`src/rtl/alu_operand_stage.sv`:
```
// ID->EX operand stage: two-entry skid buffer with writeback forwarding and
// A/B operand selection feeding the alu.
module alu_operand_stage #(
  parameter int XLEN  = 32,
  parameter int OPW   = 5,
  parameter int REGAW = 5
) (
  input  logic             clk,
  input  logic             rst_n,
  input  logic             flush_i,
  input  logic             in_valid_i,
  output logic             in_ready_o,
  input  logic [OPW-1:0]   in_alu_op_i,
  input  logic [REGAW-1:0] in_rs1_addr_i,
  input  logic [REGAW-1:0] in_rs2_addr_i,
  input  logic [XLEN-1:0]  in_rs1_data_i,
  input  logic [XLEN-1:0]  in_rs2_data_i,
  input  logic [XLEN-1:0]  in_pc_i,
  input  logic [XLEN-1:0]  in_imm_i,
  input  logic             in_a_sel_i,
  input  logic             in_b_sel_i,
  input  logic [REGAW-1:0] in_rd_i,
  input  logic             wb_en_i,
  input  logic [REGAW-1:0] wb_addr_i,
  input  logic [XLEN-1:0]  wb_data_i,
  output logic             out_valid_o,
  input  logic             out_ready_i,
  output logic [XLEN-1:0]  alu_a_o,
  output logic [XLEN-1:0]  alu_b_o,
  output logic [OPW-1:0]   alu_op_o,
  output logic [REGAW-1:0] out_rd_o
);

  typedef struct packed {
    logic [OPW-1:0]   alu_op;
    logic [REGAW-1:0] rs1_addr;
    logic [REGAW-1:0] rs2_addr;
    logic [XLEN-1:0]  rs1_data;
    logic [XLEN-1:0]  rs2_data;
    logic [XLEN-1:0]  pc;
    logic [XLEN-1:0]  imm;
    logic             a_sel;
    logic             b_sel;
    logic [REGAW-1:0] rd;
  } entry_t;

  entry_t main_q;
  entry_t skid_q;
  logic   main_valid;
  logic   skid_valid;
  logic   ready_q;

  entry_t in_entry;
  entry_t in_fwd;
  entry_t main_fwd;
  entry_t skid_fwd;
  logic   accept;
  logic   consume;
  logic   main_free;

  // Same bypass rule serves fresh captures and entries already waiting; x0 is never replaced.
  function automatic entry_t forward(
    input entry_t           e,
    input logic             en,
    input logic [REGAW-1:0] addr,
    input logic [XLEN-1:0]  data
  );
    entry_t r;
    r = e;
    if (en && (addr != '0) && (addr == e.rs1_addr)) begin
      r.rs1_data = data;
    end
    if (en && (addr != '0) && (addr == e.rs2_addr)) begin
      r.rs2_data = data;
    end
    return r;
  endfunction

  always_comb begin
    in_entry          = '0;
    in_entry.alu_op   = in_alu_op_i;
    in_entry.rs1_addr = in_rs1_addr_i;
    in_entry.rs2_addr = in_rs2_addr_i;
    in_entry.rs1_data = in_rs1_data_i;
    in_entry.rs2_data = in_rs2_data_i;
    in_entry.pc       = in_pc_i;
    in_entry.imm      = in_imm_i;
    in_entry.a_sel    = in_a_sel_i;
    in_entry.b_sel    = in_b_sel_i;
    in_entry.rd       = in_rd_i;
  end

  always_comb begin
    in_fwd   = forward(in_entry, wb_en_i, wb_addr_i, wb_data_i);
    main_fwd = forward(main_q,   wb_en_i, wb_addr_i, wb_data_i);
    skid_fwd = forward(skid_q,   wb_en_i, wb_addr_i, wb_data_i);
  end

  assign accept    = in_valid_i & ready_q;
  assign consume   = main_valid & out_ready_i;
  assign main_free = ~main_valid | consume;

  // Ready is registered as the inverse of the next skid occupancy, so the
  // skid entry is always free whenever an accept can happen.
  always_ff @(posedge clk) begin
    if (!rst_n) begin
      main_valid <= 1'b0;
      skid_valid <= 1'b0;
      ready_q    <= 1'b0;
      main_q     <= '0;
      skid_q     <= '0;
    end else if (flush_i) begin
      main_valid <= 1'b0;
      skid_valid <= 1'b0;
      ready_q    <= 1'b1;
    end else if (main_free) begin
      ready_q <= 1'b1;
      if (skid_valid) begin
        main_q     <= skid_fwd;
        main_valid <= 1'b1;
        skid_valid <= 1'b0;
      end else if (accept) begin
        main_q     <= in_fwd;
        main_valid <= 1'b1;
      end else begin
        main_valid <= 1'b0;
      end
    end else begin
      main_q <= main_fwd;
      if (accept) begin
        skid_q     <= in_fwd;
        skid_valid <= 1'b1;
        ready_q    <= 1'b0;
      end else begin
        skid_q  <= skid_fwd;
        ready_q <= ~skid_valid;
      end
    end
  end

  assign in_ready_o  = ready_q;
  assign out_valid_o = main_valid;

  always_comb begin
    alu_a_o  = '0;
    alu_b_o  = '0;
    alu_op_o = '0;
    out_rd_o = '0;
    if (main_valid) begin
      alu_a_o  = main_q.a_sel ? main_q.pc  : main_q.rs1_data;
      alu_b_o  = main_q.b_sel ? main_q.imm : main_q.rs2_data;
      alu_op_o = main_q.alu_op;
      out_rd_o = main_q.rd;
    end
  end

endmodule

```
`config.mk`:
```
export PLATFORM = ihp-sg13g2
export DESIGN_NAME = alu_operand_stage
export DESIGN_NICKNAME = d
export VERILOG_FILES = /design/src/rtl/alu_operand_stage.sv
export SDC_FILE = /design/constraint.sdc
export NUM_CORES = 1
export LEC_CHECK = 0
export ABC_CLOCK_PERIOD_IN_PS = 1800
export BUFFER_PORTS_ARGS = -buffer_cell sg13g2_buf_2
export CORE_MARGIN = 25
export CORE_UTILIZATION = 59
export CTS_CLUSTER_SIZE = 4
export DETAILED_ROUTE_END_ITERATION = 8
export GPL_ROUTABILITY_DRIVEN = 0
export GPL_TIMING_DRIVEN = 0
export HOLD_SLACK_MARGIN = 0.15
export PLACE_DENSITY = 0.83
export RECOVER_POWER = 25
export SLEW_MARGIN = 10
export SYNTH_ARGS = -nofsm -noshare
export SYNTH_HDL_FRONTEND = slang
export SYNTH_SLANG_ARGS = --single-unit
```
`constraint.sdc`:
```
create_clock -name clk -period 1.8 [get_ports clk]
set_input_delay 0.18 -clock clk [delete_from_list [all_inputs] [get_ports clk]]
set_output_delay 0.18 -clock clk [all_outputs]
set_load 0.1 [all_outputs]
```
* Word-level counts from Yosys, hierarchy flattened
Cells that the tools add are included.
Storage, ports and cells: logic and storage cells 77, bits in registers 303, bits of input ports 193, output and inout port bits 76
Cells by class: reduce and logical (&&, ||, !) cells 18, bitwise gates (word level) 8, multiplexer cells 21, eq/ne operators 7
Operators with widths (count):
- $mux 32 | 10
- $mux 150 | 2
- $mux 135 | 2
- $eq 5x5->1 | 6
- $reduce_and 3->1 | 4
- $mux 5 | 2
- $logic_and 1x1->1 | 7
- $reduce_bool 2->1 | 3
- $mux 1 | 5
- $not 1->1 | 5
- $reduce_bool 5->1 | 1
- $ne 3x3->1 const B | 1
- $reduce_or 3->1 | 1
- $and 1x1->1 | 2
- $reduce_and 2->1 | 1
- $reduce_or 2->1 | 1
- $or 1x1->1 | 1

* Depth between registers and ports, before layout
Gate-level depths: netlist of run 1.
depth in word-level cells 7, gate-level depth with buffers 12, mapped depth without buffers 6

* Worst setup path before layout of run 1
Ideal clock, no wire load.
path type register to register, start register main_valid (netlist: out_valid_o), end register main_q[123] (netlist name), clock period less this slack 1714 ps, cell stages (with the launch flop) 10, data required time 1661 ps, setup time 139 ps, arrival 1574 ps, slack 86 ps, buffers on the path 3, cells stage by stage dfrbpq_1 buf_2 nand2b_1 buf_2 nor4_1 nand3_1 and2_1 buf_2 or4_1 a221oi_1
On the way: cells in the longest elaborated chain, start to end 4, elaborated cells between the ends (all ways) 7, those cells by class eq/ne: 1; mux: 1; bitwise: 3; reduce/logical: 2
RTL lines:
- start: declaration | RTL line 49 | logic main_valid;
- start signal: assignment | RTL line 107 | main_valid <= 1'b0;
- start signal: assignment | RTL line 113 | main_valid <= 1'b0;
- start signal: assignment | RTL line 120 | main_valid <= 1'b1;
- $and 1x1->1 / $not 1->1 (equally long branches) | RTL line 100, 101
- $or 1x1->1 * | RTL line 101 | assign main_free = ~main_valid | consume;
- $ne 3x3->1 (no line) / $reduce_bool 2->1 (equally long branches)
- $reduce_and 3->1 (no line)
- end signal: assignment | RTL line 119 | main_q <= skid_fwd;
- end signal: assignment | RTL line 123 | main_q <= in_fwd;
- end signal: assignment | RTL line 129 | main_q <= main_fwd;
- end: declaration | RTL line 47 | entry_t main_q;
Mark *: on every way between the ends. The rest lies on a longest branch, timed or not. A chain may end at the register's enable or synchronous reset.

* Worst setup path after layout of run 1
start register main_valid (netlist: out_valid_o), end register main_q[75] (netlist name)
Same word-level chain as after synthesis.

==> results.toml, run 1 <==
[routing]
wl_per_cell_um = 43.7
via_per_inst = 7.61
drtIter0Drc = 3733
drt-total-wl_um = 138000
drc = 0
drt_first_pass_iters = 6
vias = 24100
ant_nets = 0

[sta]
drv_fanout = 1
clock.fmax_ghz = 0.492
slew_violations = 0
clock_skew_ps = 13.0
slew_headroom = 0.829
finalCritPeriodShare = 1.13
rsz0062_at_grt = "true"
setup_viol = 79
tns_ps = -7210
tightest_slew_ps = 430
finalHoldViolations = 0
layout_min_cycle_time_ps = 2030
setup_slack_ps = -231

[cts]
cts_max_path_buffers = 3
cts_root_buf = "buf_8"
htree_levels = 4
clk_latency_ps = 410
cts_buffers = 93
cts_sinks = 303
clk_pin_slew_ps = 20
cts_tree = "done"

[die]
rows = 62
dieHeight_um = 288
boundaryPins = 269
start_util = 0.601
dieArea_um2 = 82900
taps = 0
die_x_um = 288
core_area_um2 = 55600

[synth]
syn_area_per_cell_um2 = 15.6
ys_types = 31
syn_inst = 2144
ys_ff_latch = 303
ys_seq_area_frac = 0.445
syn_area_um2 = 33400
yosysWarnings = 1

[min_path]
hold_depth = 5
holdPathEnd = "main_q[102]$_SDFFE_PN0P_"
hold_path_class = "primary input to register"
min_from = "rst_n"

[final_layout]
syn2layout_area_growth_pct = 42.8
stdcell_count = 3170
postLayoutCellArea_um2 = 47700
diodes = 0
multi_input_area_um2 = 16000
final_nets = 3360
regArea_um2 = 14900
drive_above_1_share = 0.181
fillers = 1559

[grt]
grt_start_max_net_pins = 17
track_usage = 0.193
grt_pass1_wl_um = 178000
grt-ovfl-total = 0
antenna_found_initial = 0
grt_pass1_vias = 21200

[power]
power_density_nw_per_um2 = 463
p_leak_nw = 1020
peakVddDrop_v = 0.0175

[critical_path]
path_cells = "nand2b_1 > buf_8 > nor4_2 > nand3_1 > buf_4 > buf_4 > and2_2 > buf_8 > buf_8 > buf_4 > buf_2 > nand3_1 > o21ai_1"
reg2reg_setup_slack_ps = -230
crit_path_end_kind = "register"
rr_worst_depth = 13
critPathMaxStageDelay_ps = 270
slowest_stage = "nand3_1"
critPathKind = "register to register"
crit_arrival_ps = 2290
cp_data_required_time_ps = 2060
worst_setup_path_start_kind = "register"
regToRegStartpoint = "out_valid_o$_SDFFE_PP0P_"
crit_fanout = 8
reg2reg_to = "main_q[75]$_SDFFE_PN0P_"

[run_status]
violations = "max-fanout violations, negative setup slack"
status = "complete, but fails checks"

[placement]
preCtsSetupSlack_ps = -660
hpwl_um = 84000
dp_cells = 2860
placed_area_um2 = 39000
portBuffers = 229

[run]
maxCapViolCount = 0
-- cell families after synthesis --
logic type | count (synthesis) | share of synthesized area
AND/OR/NAND/NOR | 721 | 0.180
AO/OA/AOI/OAI | 612 | 0.181
flip-flops | 303 | 0.445
buffers and inverters | 293 | 0.0808
multiplexers | 184 | 0.100
XOR/XNOR | 30 | 0.0130
other | 1 | 0.000217
-- area by class of cell --
class | count | share of cell area
buffer | 250 | 0.0538
clock buffer | 97 | 0.0918
clock inverter | 1 | 0.000114
inverter | 37 | 0.00430
multi-input combinational | 1547 | 0.335
sequential | 303 | 0.311
tie | 303 | 0.0461
timing repair buffer | 632 | 0.157
-- routing by layer --
metal / routed length, um / GRT usage / vias to the layer above / share of wire
Metal5: 3220 / 0.00426 / - / 0.023
Metal2: 55500 / 0.465 / 11200 / 0.40
Metal1: - / - / 9464 / -
Metal3: 52900 / 0.278 / 3187 / 0.38
Metal4: 26800 / 0.0509 / 281 / 0.19
-- critical path: cells and delay by family, from the launching register on --
family                 cells  cell delay [ps]
AO/OA/AOI/OAI              1              110
flip-flops                 1              230
buffers and inverters      7              770
AND/OR/NAND/NOR            5              770
-- placed cells by master (no fill, tap or decap), types with 10 or more instances in the layout --
cell type,netlist,final
a21oi_1,200,190
and2_1,134,132
nor3_1,96,91
nor2_1,193,190
buf_4,28,103
inv_1,36,36
buf_2,56,291
buf_8,11,36
o21ai_1,234,234
a21oi_2,3,13
dlygate4sd3_1,0,184
buf_1,157,265
a21o_1,19,19
nand2_1,153,151
nand2b_1,15,15
or2_1,10,10
nor2b_1,39,36
a221oi_1,34,34
dfrbpq_1,303,298
nand3_1,50,50
mux2_1,184,184
tiehi,1,303
nor4_1,18,16
buf_16,4,100
a22oi_1,122,122
xor2_1,30,30
-- state kept, by name, indices dropped and copies added, names as in the netlist --
signal and cells:
skid_valid 1, skid_q 64, main_fwd 86, main_q 64, in_ready_o 1, skid_fwd 86
out_valid_o 1
-- where the power goes --
| group | switching [W] | internal, W |
|---|---|---|
| clock | 0.00316 | 0.00776 |
| sequential | 0.000100 | 0.00934 |
| combinational | 0.00100 | 0.000733 |
| total | 0.00427 | 0.0178 |
-- worst max-delay path by stage --
stage / from / end / slack (ps) / depth (start not counted)
floorplan: out_valid_o$_SDFFE_PP0P_ / main_q[123]$_SDFFE_PN0P_ / 90 / 9
global placement: wb_addr_i[4] / main_q[82]$_SDFFE_PN0P_ / 60 / 11
detailed placement: out_valid_o$_SDFFE_PP0P_ / skid_fwd[66]$_SDFFE_PN0P_ / -660 / 15
CTS: in_rs1_addr_i[4] / main_q[128]$_SDFFE_PN0P_ / 6 / 12
global route: out_valid_o$_SDFFE_PP0P_ / main_q[75]$_SDFFE_PN0P_ / -220 / 13
finish: out_valid_o$_SDFFE_PP0P_ / main_q[75]$_SDFFE_PN0P_ / -230 / 13
-- synth_stat cells (all sizes together) --
cell    number  area (um2)
tiehi        1        7.26
or2         10        90.7
nand2b      15         136
nand3       50         454
dfrbpq     303       14800
nand2      155        1130
xor2        30         435
a21o        19         241
or4          5        72.6
or3          2        25.4
and2       134        1220
inv         37         203
nor3        96         871
nor4        21         261
mux2       184        3340
nor2       194        1410
a21oi      203        1860
a22oi      122        1320
nor2b       39         354
a221oi      34         494
o21ai      234        2120
buf        256        2490
-- what timing repair did --
item / CTS / global route
endpoints found under the setup margin: 334 / 292
pin swaps: 6 / 24
resized for setup: 140 / 116
hold buffers: 184 / 0
cloned: 0 / 0
endpoints found under the hold margin: 289 / 0
setup buffers: 7 / 27
-- stage by stage --
stage,util,total power [W],hold WS [ps]
2_1_floorplan,-,0.0102,264
3_3_place_gp,0.678,0.0106,280
3_5_place_dp,0.702,0.0107,284
4_1_cts,0.846,0.0215,220
5_1_grt,0.858,0.0223,235
6_report,0.858,0.0221,255
Note: power is estimated with default switching activity, not from simulation.
==> run 2, diff against run 1 <==
==> constraint.sdc (replaced) <==
create_clock -name clk -period 1.8 [get_ports clk]
set_input_delay 0.09 -clock clk [delete_from_list [all_inputs] [get_ports clk]]
set_output_delay 0.09 -clock clk [all_outputs]
set_load 0.1 [all_outputs]
==> results.toml, run 2 (same netlist as run 1, synthesis figures left out) <==
[cts]
cts_sinks = 303
cts_root_buf = "buf_8"
cts_tree = "done"
clk_pin_slew_ps = 20
htree_levels = 4
cts_buffers = 93
clk_latency_ps = 400
cts_max_path_buffers = 3

[critical_path]
startpoint = "skid_fwd[140]$_SDFFE_PN0P_"
endpoint = "main_q[118]$_SDFFE_PN0P_"
critPathKind = "register to register"
reg2reg_to = "main_q[118]$_SDFFE_PN0P_"
worst_setup_path_start_kind = "register"
crit_fanout = 3
crit_arrival_ps = 2170
crit_path_end_kind = "register"
rr_worst_depth = 13
regToRegStartpoint = "skid_fwd[140]$_SDFFE_PN0P_"
cp_data_required_time_ps = 2070
reg2reg_setup_slack_ps = -110

[grt]
grt-ovfl-total = 0
grt_start_max_net_pins = 17
grt_pass1_wl_um = 181000
antenna_found_initial = 0
grt_pass1_vias = 21500
track_usage = 0.198

[power]
peakVddDrop_v = 0.0118
p_leak_nw = 1010
power_density_nw_per_um2 = 465

[run_status]
violations = "max-fanout violations, negative setup slack"
status = "complete, but fails checks"

[routing]
drtIter0Drc = 3704
ant_nets = 0
vias = 24200
drt_first_pass_iters = 5
wl_metal4_um = 28900
via_per_inst = 7.60
wl_per_cell_um = 44.1
drc = 0
drt-metal2-wl_um = 54900
dr_wl_metal3_um = 53400
drt-total-wl_um = 140000

[sta]
clock.fmax_ghz = 0.524
slew_violations = 0
clock_skew_ps = 9.44
drv_fanout = 1
tightest_slew_ps = 448
timing.hold.ws_ps = 253
layout_min_cycle_time_ps = 1910
setup_viol = 43
slew_headroom = 0.821
finalCritPeriodShare = 1.06
setup_slack_ps = -110
finalHoldViolations = 0

[run]
maxCapViolCount = 0

[placement]
hpwl_um = 84000
dp_cells = 2860
preCtsSetupSlack_ps = -660
portBuffers = 229

[final_layout]
layout_commonest_cell = "buf_2"
syn2layout_area_growth_pct = 42.5
final_nets = 3372
drive_above_1_share = 0.176
final_cell_mix = "buf_2, tiehi, dfrbpq_1, buf_1, o21ai_1"
utilization = 0.856
stdcell_count = 3182
diodes = 0

[die]
dieArea_um2 = 82900
core_area_um2 = 55600
start_util = 0.601
rows = 62
dieHeight_um = 288
die_x_um = 288
taps = 0
boundaryPins = 269

[min_path]
hold_path_class = "primary input to register"
-- run 2: changes by cell type in the layout (fill, tap and decap cells not counted), sizes merged --
cell	delta
dlygate4sd3	+4
buf	+8
-- run 2: worst min-delay path by stage --
stage	slack, ps	to	cells after the start	start
3_5_place_dp	270	skid_fwd[145]$_SDFFE_PN0P_	3	in_alu_op_i[0]
5_1_grt	220	main_q[103]$_SDFFE_PN0P_	5	rst_n
6_report	250	main_q[96]$_SDFFE_PN0P_	6	rst_n
4_1_cts	160	main_q[106]$_SDFFE_PN0P_	5	rst_n
2_1_floorplan	200	skid_fwd[0]$_SDFFE_PN0P_	2	in_rd_i[0]
3_3_place_gp	270	skid_fwd[28]$_SDFFE_PN0P_	3	in_imm_i[21]
-- run 2: area by class of cell --
class	instances	area, um2
Fill cell	1597	7990
Timing Repair Buffer	642	7400
Clock inverter	1	5.44
Sequential cell	303	14900
Inverter	37	205
Buffer	252	2570
Clock buffer	97	4380
Multi-Input combinational cell	1547	16000
Tie cell	303	2200
-- run 2: per-stage QoR --
step | power (W) | setup TNS (ps) | instance area [um2]
final | 0.0221 | -1470 | 47600
after global routing | 0.0223 | -2210 | 47600
after floorplan | 0.0102 | 0 | 35600
after global placement | 0.0106 | 0 | 37700
after CTS | 0.0215 | 0 | 47000
after detailed placement | 0.0107 | -86840 | 39000
-- run 2: power by group --
part / total [W] / internal, W / switching, W
clock: 0.0109 / 0.00776 / 0.00317
combinational: 0.00174 / 0.000732 / 0.00100
sequential: 0.00944 / 0.00934 / 0.0000985
total: 0.0221 / 0.0178 / 0.00427
-- run 2: worst max-delay path, stage by stage (launching register included) --
cell and delay (ps):
dfrbpq_1 210, xor2_1 160, nor4_2 290, buf_2 160, buf_1 80, buf_1 80, buf_1 90, buf_1 90
buf_1 90, buf_1 100, a21oi_1 100, o21ai_1 140, o21ai_1 90, o21ai_1 110
-- run 2: timing repair --
item	4_1_cts	5_1_grt
endpoints found under the hold margin	301	0
hold buffers	188	0
endpoints found under the setup margin	326	293
setup buffers	7	33
resized for setup	128	86
pin swaps	6	26
-- run 2: metal layers --
layer,share of wire,vias up,track usage
Metal2,0.39,11200,0.473
Metal5,0.022,-,0.00811
Metal1,-,9474,-
Metal3,0.38,3193,0.281
Metal4,0.21,335,0.0537
==> run 3, diff against run 2 <==
Settings changed: PLACE_DENSITY 0.83 to 0.81.
==> results.toml, run 3 (same netlist as run 1, synthesis figures left out) <==
[cts]
cts_buffers = 93
cts_max_path_buffers = 3
clk_pin_slew_ps = 20
cts_tree = "done"
clk_latency_ps = 400
cts_sinks = 303
cts_root_buf = "buf_8"
htree_levels = 4

[power]
power_density_nw_per_um2 = 462
clkPwrFrac = 0.495
power_switching_w = 0.00414
power_frac_seq = 0.429
p_int_w = 0.0178
comb_power_share = 0.076
total_power_w = 0.0220
peakVddDrop_v = 0.0145
swShare = 0.188
p_leak_nw = 1000

[sta]
clock.fmax_ghz = 0.542
tightest_slew_ps = 451
setup_slack_ps = -45.5
slew_violations = 0
setup_viol = 21
finalCritPeriodShare = 1.03
finalHoldViolations = 0
clock_skew_ps = 9.47
tns_ps = -430
drv_fanout = 1
slew_headroom = 0.820
layout_min_cycle_time_ps = 1850

[final_layout]
drive_above_1_share = 0.169
stdcell_count = 3187
final_cell_mix = "tiehi, buf_1, dfrbpq_1, buf_2, o21ai_1"
syn2layout_area_growth_pct = 42.4
postLayoutCellArea_um2 = 47600
diodes = 0
final_nets = 3377
layout_commonest_cell = "tiehi"

[run]
maxCapViolCount = 0

[critical_path]
crit_top_cell = "buf_4"
critPathMaxStageDelay_ps = 250
crit_arrival_ps = 2110
crit_path_end_kind = "register"
crit_fanout = 8
cp_data_required_time_ps = 2060
worst_setup_path_start_kind = "register"
path_cells = "nand2_1 > a221oi_1 > buf_4 > and2_1 > buf_4 > nor2_2 > buf_4 > buf_4 > buf_1 > o21ai_1 > a21oi_1"
critical_path_buf_inv_count = 5
critPathKind = "register to register"
rr_worst_depth = 11
crit_cells = 11
slowest_stage = "dfrbpq_1"
cp_top_family = "buffers and inverters"

[placement]
dp_cells = 2860
portBuffers = 229
placed_area_um2 = 39000
hpwl_um = 83800

[grt]
grt_start_max_net_pins = 17
grt_pass1_wl_um = 174000
grt-ovfl-total = 0
track_usage = 0.189
antenna_found_initial = 0
grt_pass1_vias = 21000

[die]
boundaryPins = 269
rows = 62
dieHeight_um = 288
taps = 0
dieArea_um2 = 82900
die_x_um = 288
core_area_um2 = 55600
start_util = 0.601

[routing]
vias = 22800
drtIter0Drc = 2931
drt-total-wl_um = 126000
ant_nets = 0
drt_first_pass_iters = 5
via_per_inst = 7.15
wl_per_cell_um = 39.6
drc = 0

[min_path]
hold_depth = 4
hold_path_class = "primary input to register"

[run_status]
violations = "max-fanout violations, negative setup slack"
status = "complete, but fails checks"
[run 3: cell count changes in the layout (fill, tap and decap cells not counted), moves of 4 or more]
cell / change
buf_1: +20
buf_2: -10
buf_4: -6
a21oi_1: +4
a21oi_2: -4
[run 3: power groups by stage]
stage	registers, W	clock network, W	logic [W]
6_report	0.00943	0.0109	0.00167
4_1_cts	0.00942	0.0106	0.00150
2_1_floorplan	0.00944	0	0.000742
3_3_place_gp	0.00947	0	0.00111
5_1_grt	0.00944	0.0110	0.00175
3_5_place_dp	0.00948	0	0.00121
[run 3: area by class of cell]
type | instances | area (um2)
Multi-Input combinational cell | 1547 | 15900
Sequential cell | 303 | 14900
Fill cell | 1637 | 8010
Timing Repair Buffer | 648 | 7450
Clock buffer | 97 | 4380
Buffer | 251 | 2540
Tie cell | 303 | 2200
Inverter | 37 | 203
Clock inverter | 1 | 5.44
[run 3: path summary, 6_finish.rpt]
path | startpoint | slack, ps | endpoint
worst max register to register | skid_fwd[135]$_SDFFE_PN0P_ | -50 | skid_q[88]$_SDFFE_PN0P_
worst min-delay path | in_imm_i[5] | 250 | skid_fwd[12]$_SDFFE_PN0P_
worst min register to register | skid_q[122]$_SDFFE_PN0P_ | 300 | skid_q[122]$_SDFFE_PN0P_
worst max-delay path | skid_fwd[135]$_SDFFE_PN0P_ | -50 | skid_q[88]$_SDFFE_PN0P_
[run 3: layer usage]
metal,GRT usage,vias up,wire (um)
Metal2,0.454,10600,53500
Metal1,-,9476,-
Metal4,0.0373,195,20200
Metal3,0.281,2498,50700
Metal5,0.00401,-,1870
[run 3: worst reg2reg max path, delay by kind of cell, from the launching register on]
kind,cells,stage delay (ps)
flops,1,250
compound gates,3,510
simple gates,3,260
buf+inv,5,690
[run 3: timing repair]
| action | CTS | global route |
|---|---|---|
| cloned | 0 | 0 |
| hold endpoints to repair | 300 | 2 |
| setup buffers | 12 | 34 |
| setup endpoints to repair | 326 | 284 |
| hold buffers | 187 | 1 |
| pin swaps | 8 | 21 |
| gates resized for setup | 123 | 83 |
[run 3: through the flow]
stage | setup slack, ps | util | hold WS (ps)
after floorplan | 86.5 | - | 196
after global placement | 60.6 | 0.678 | 267
after detailed placement | -738 | 0.702 | 271
after CTS | 0.582 | 0.846 | 157
after global routing | -94.6 | 0.856 | 213
final | -45.5 | 0.856 | 251
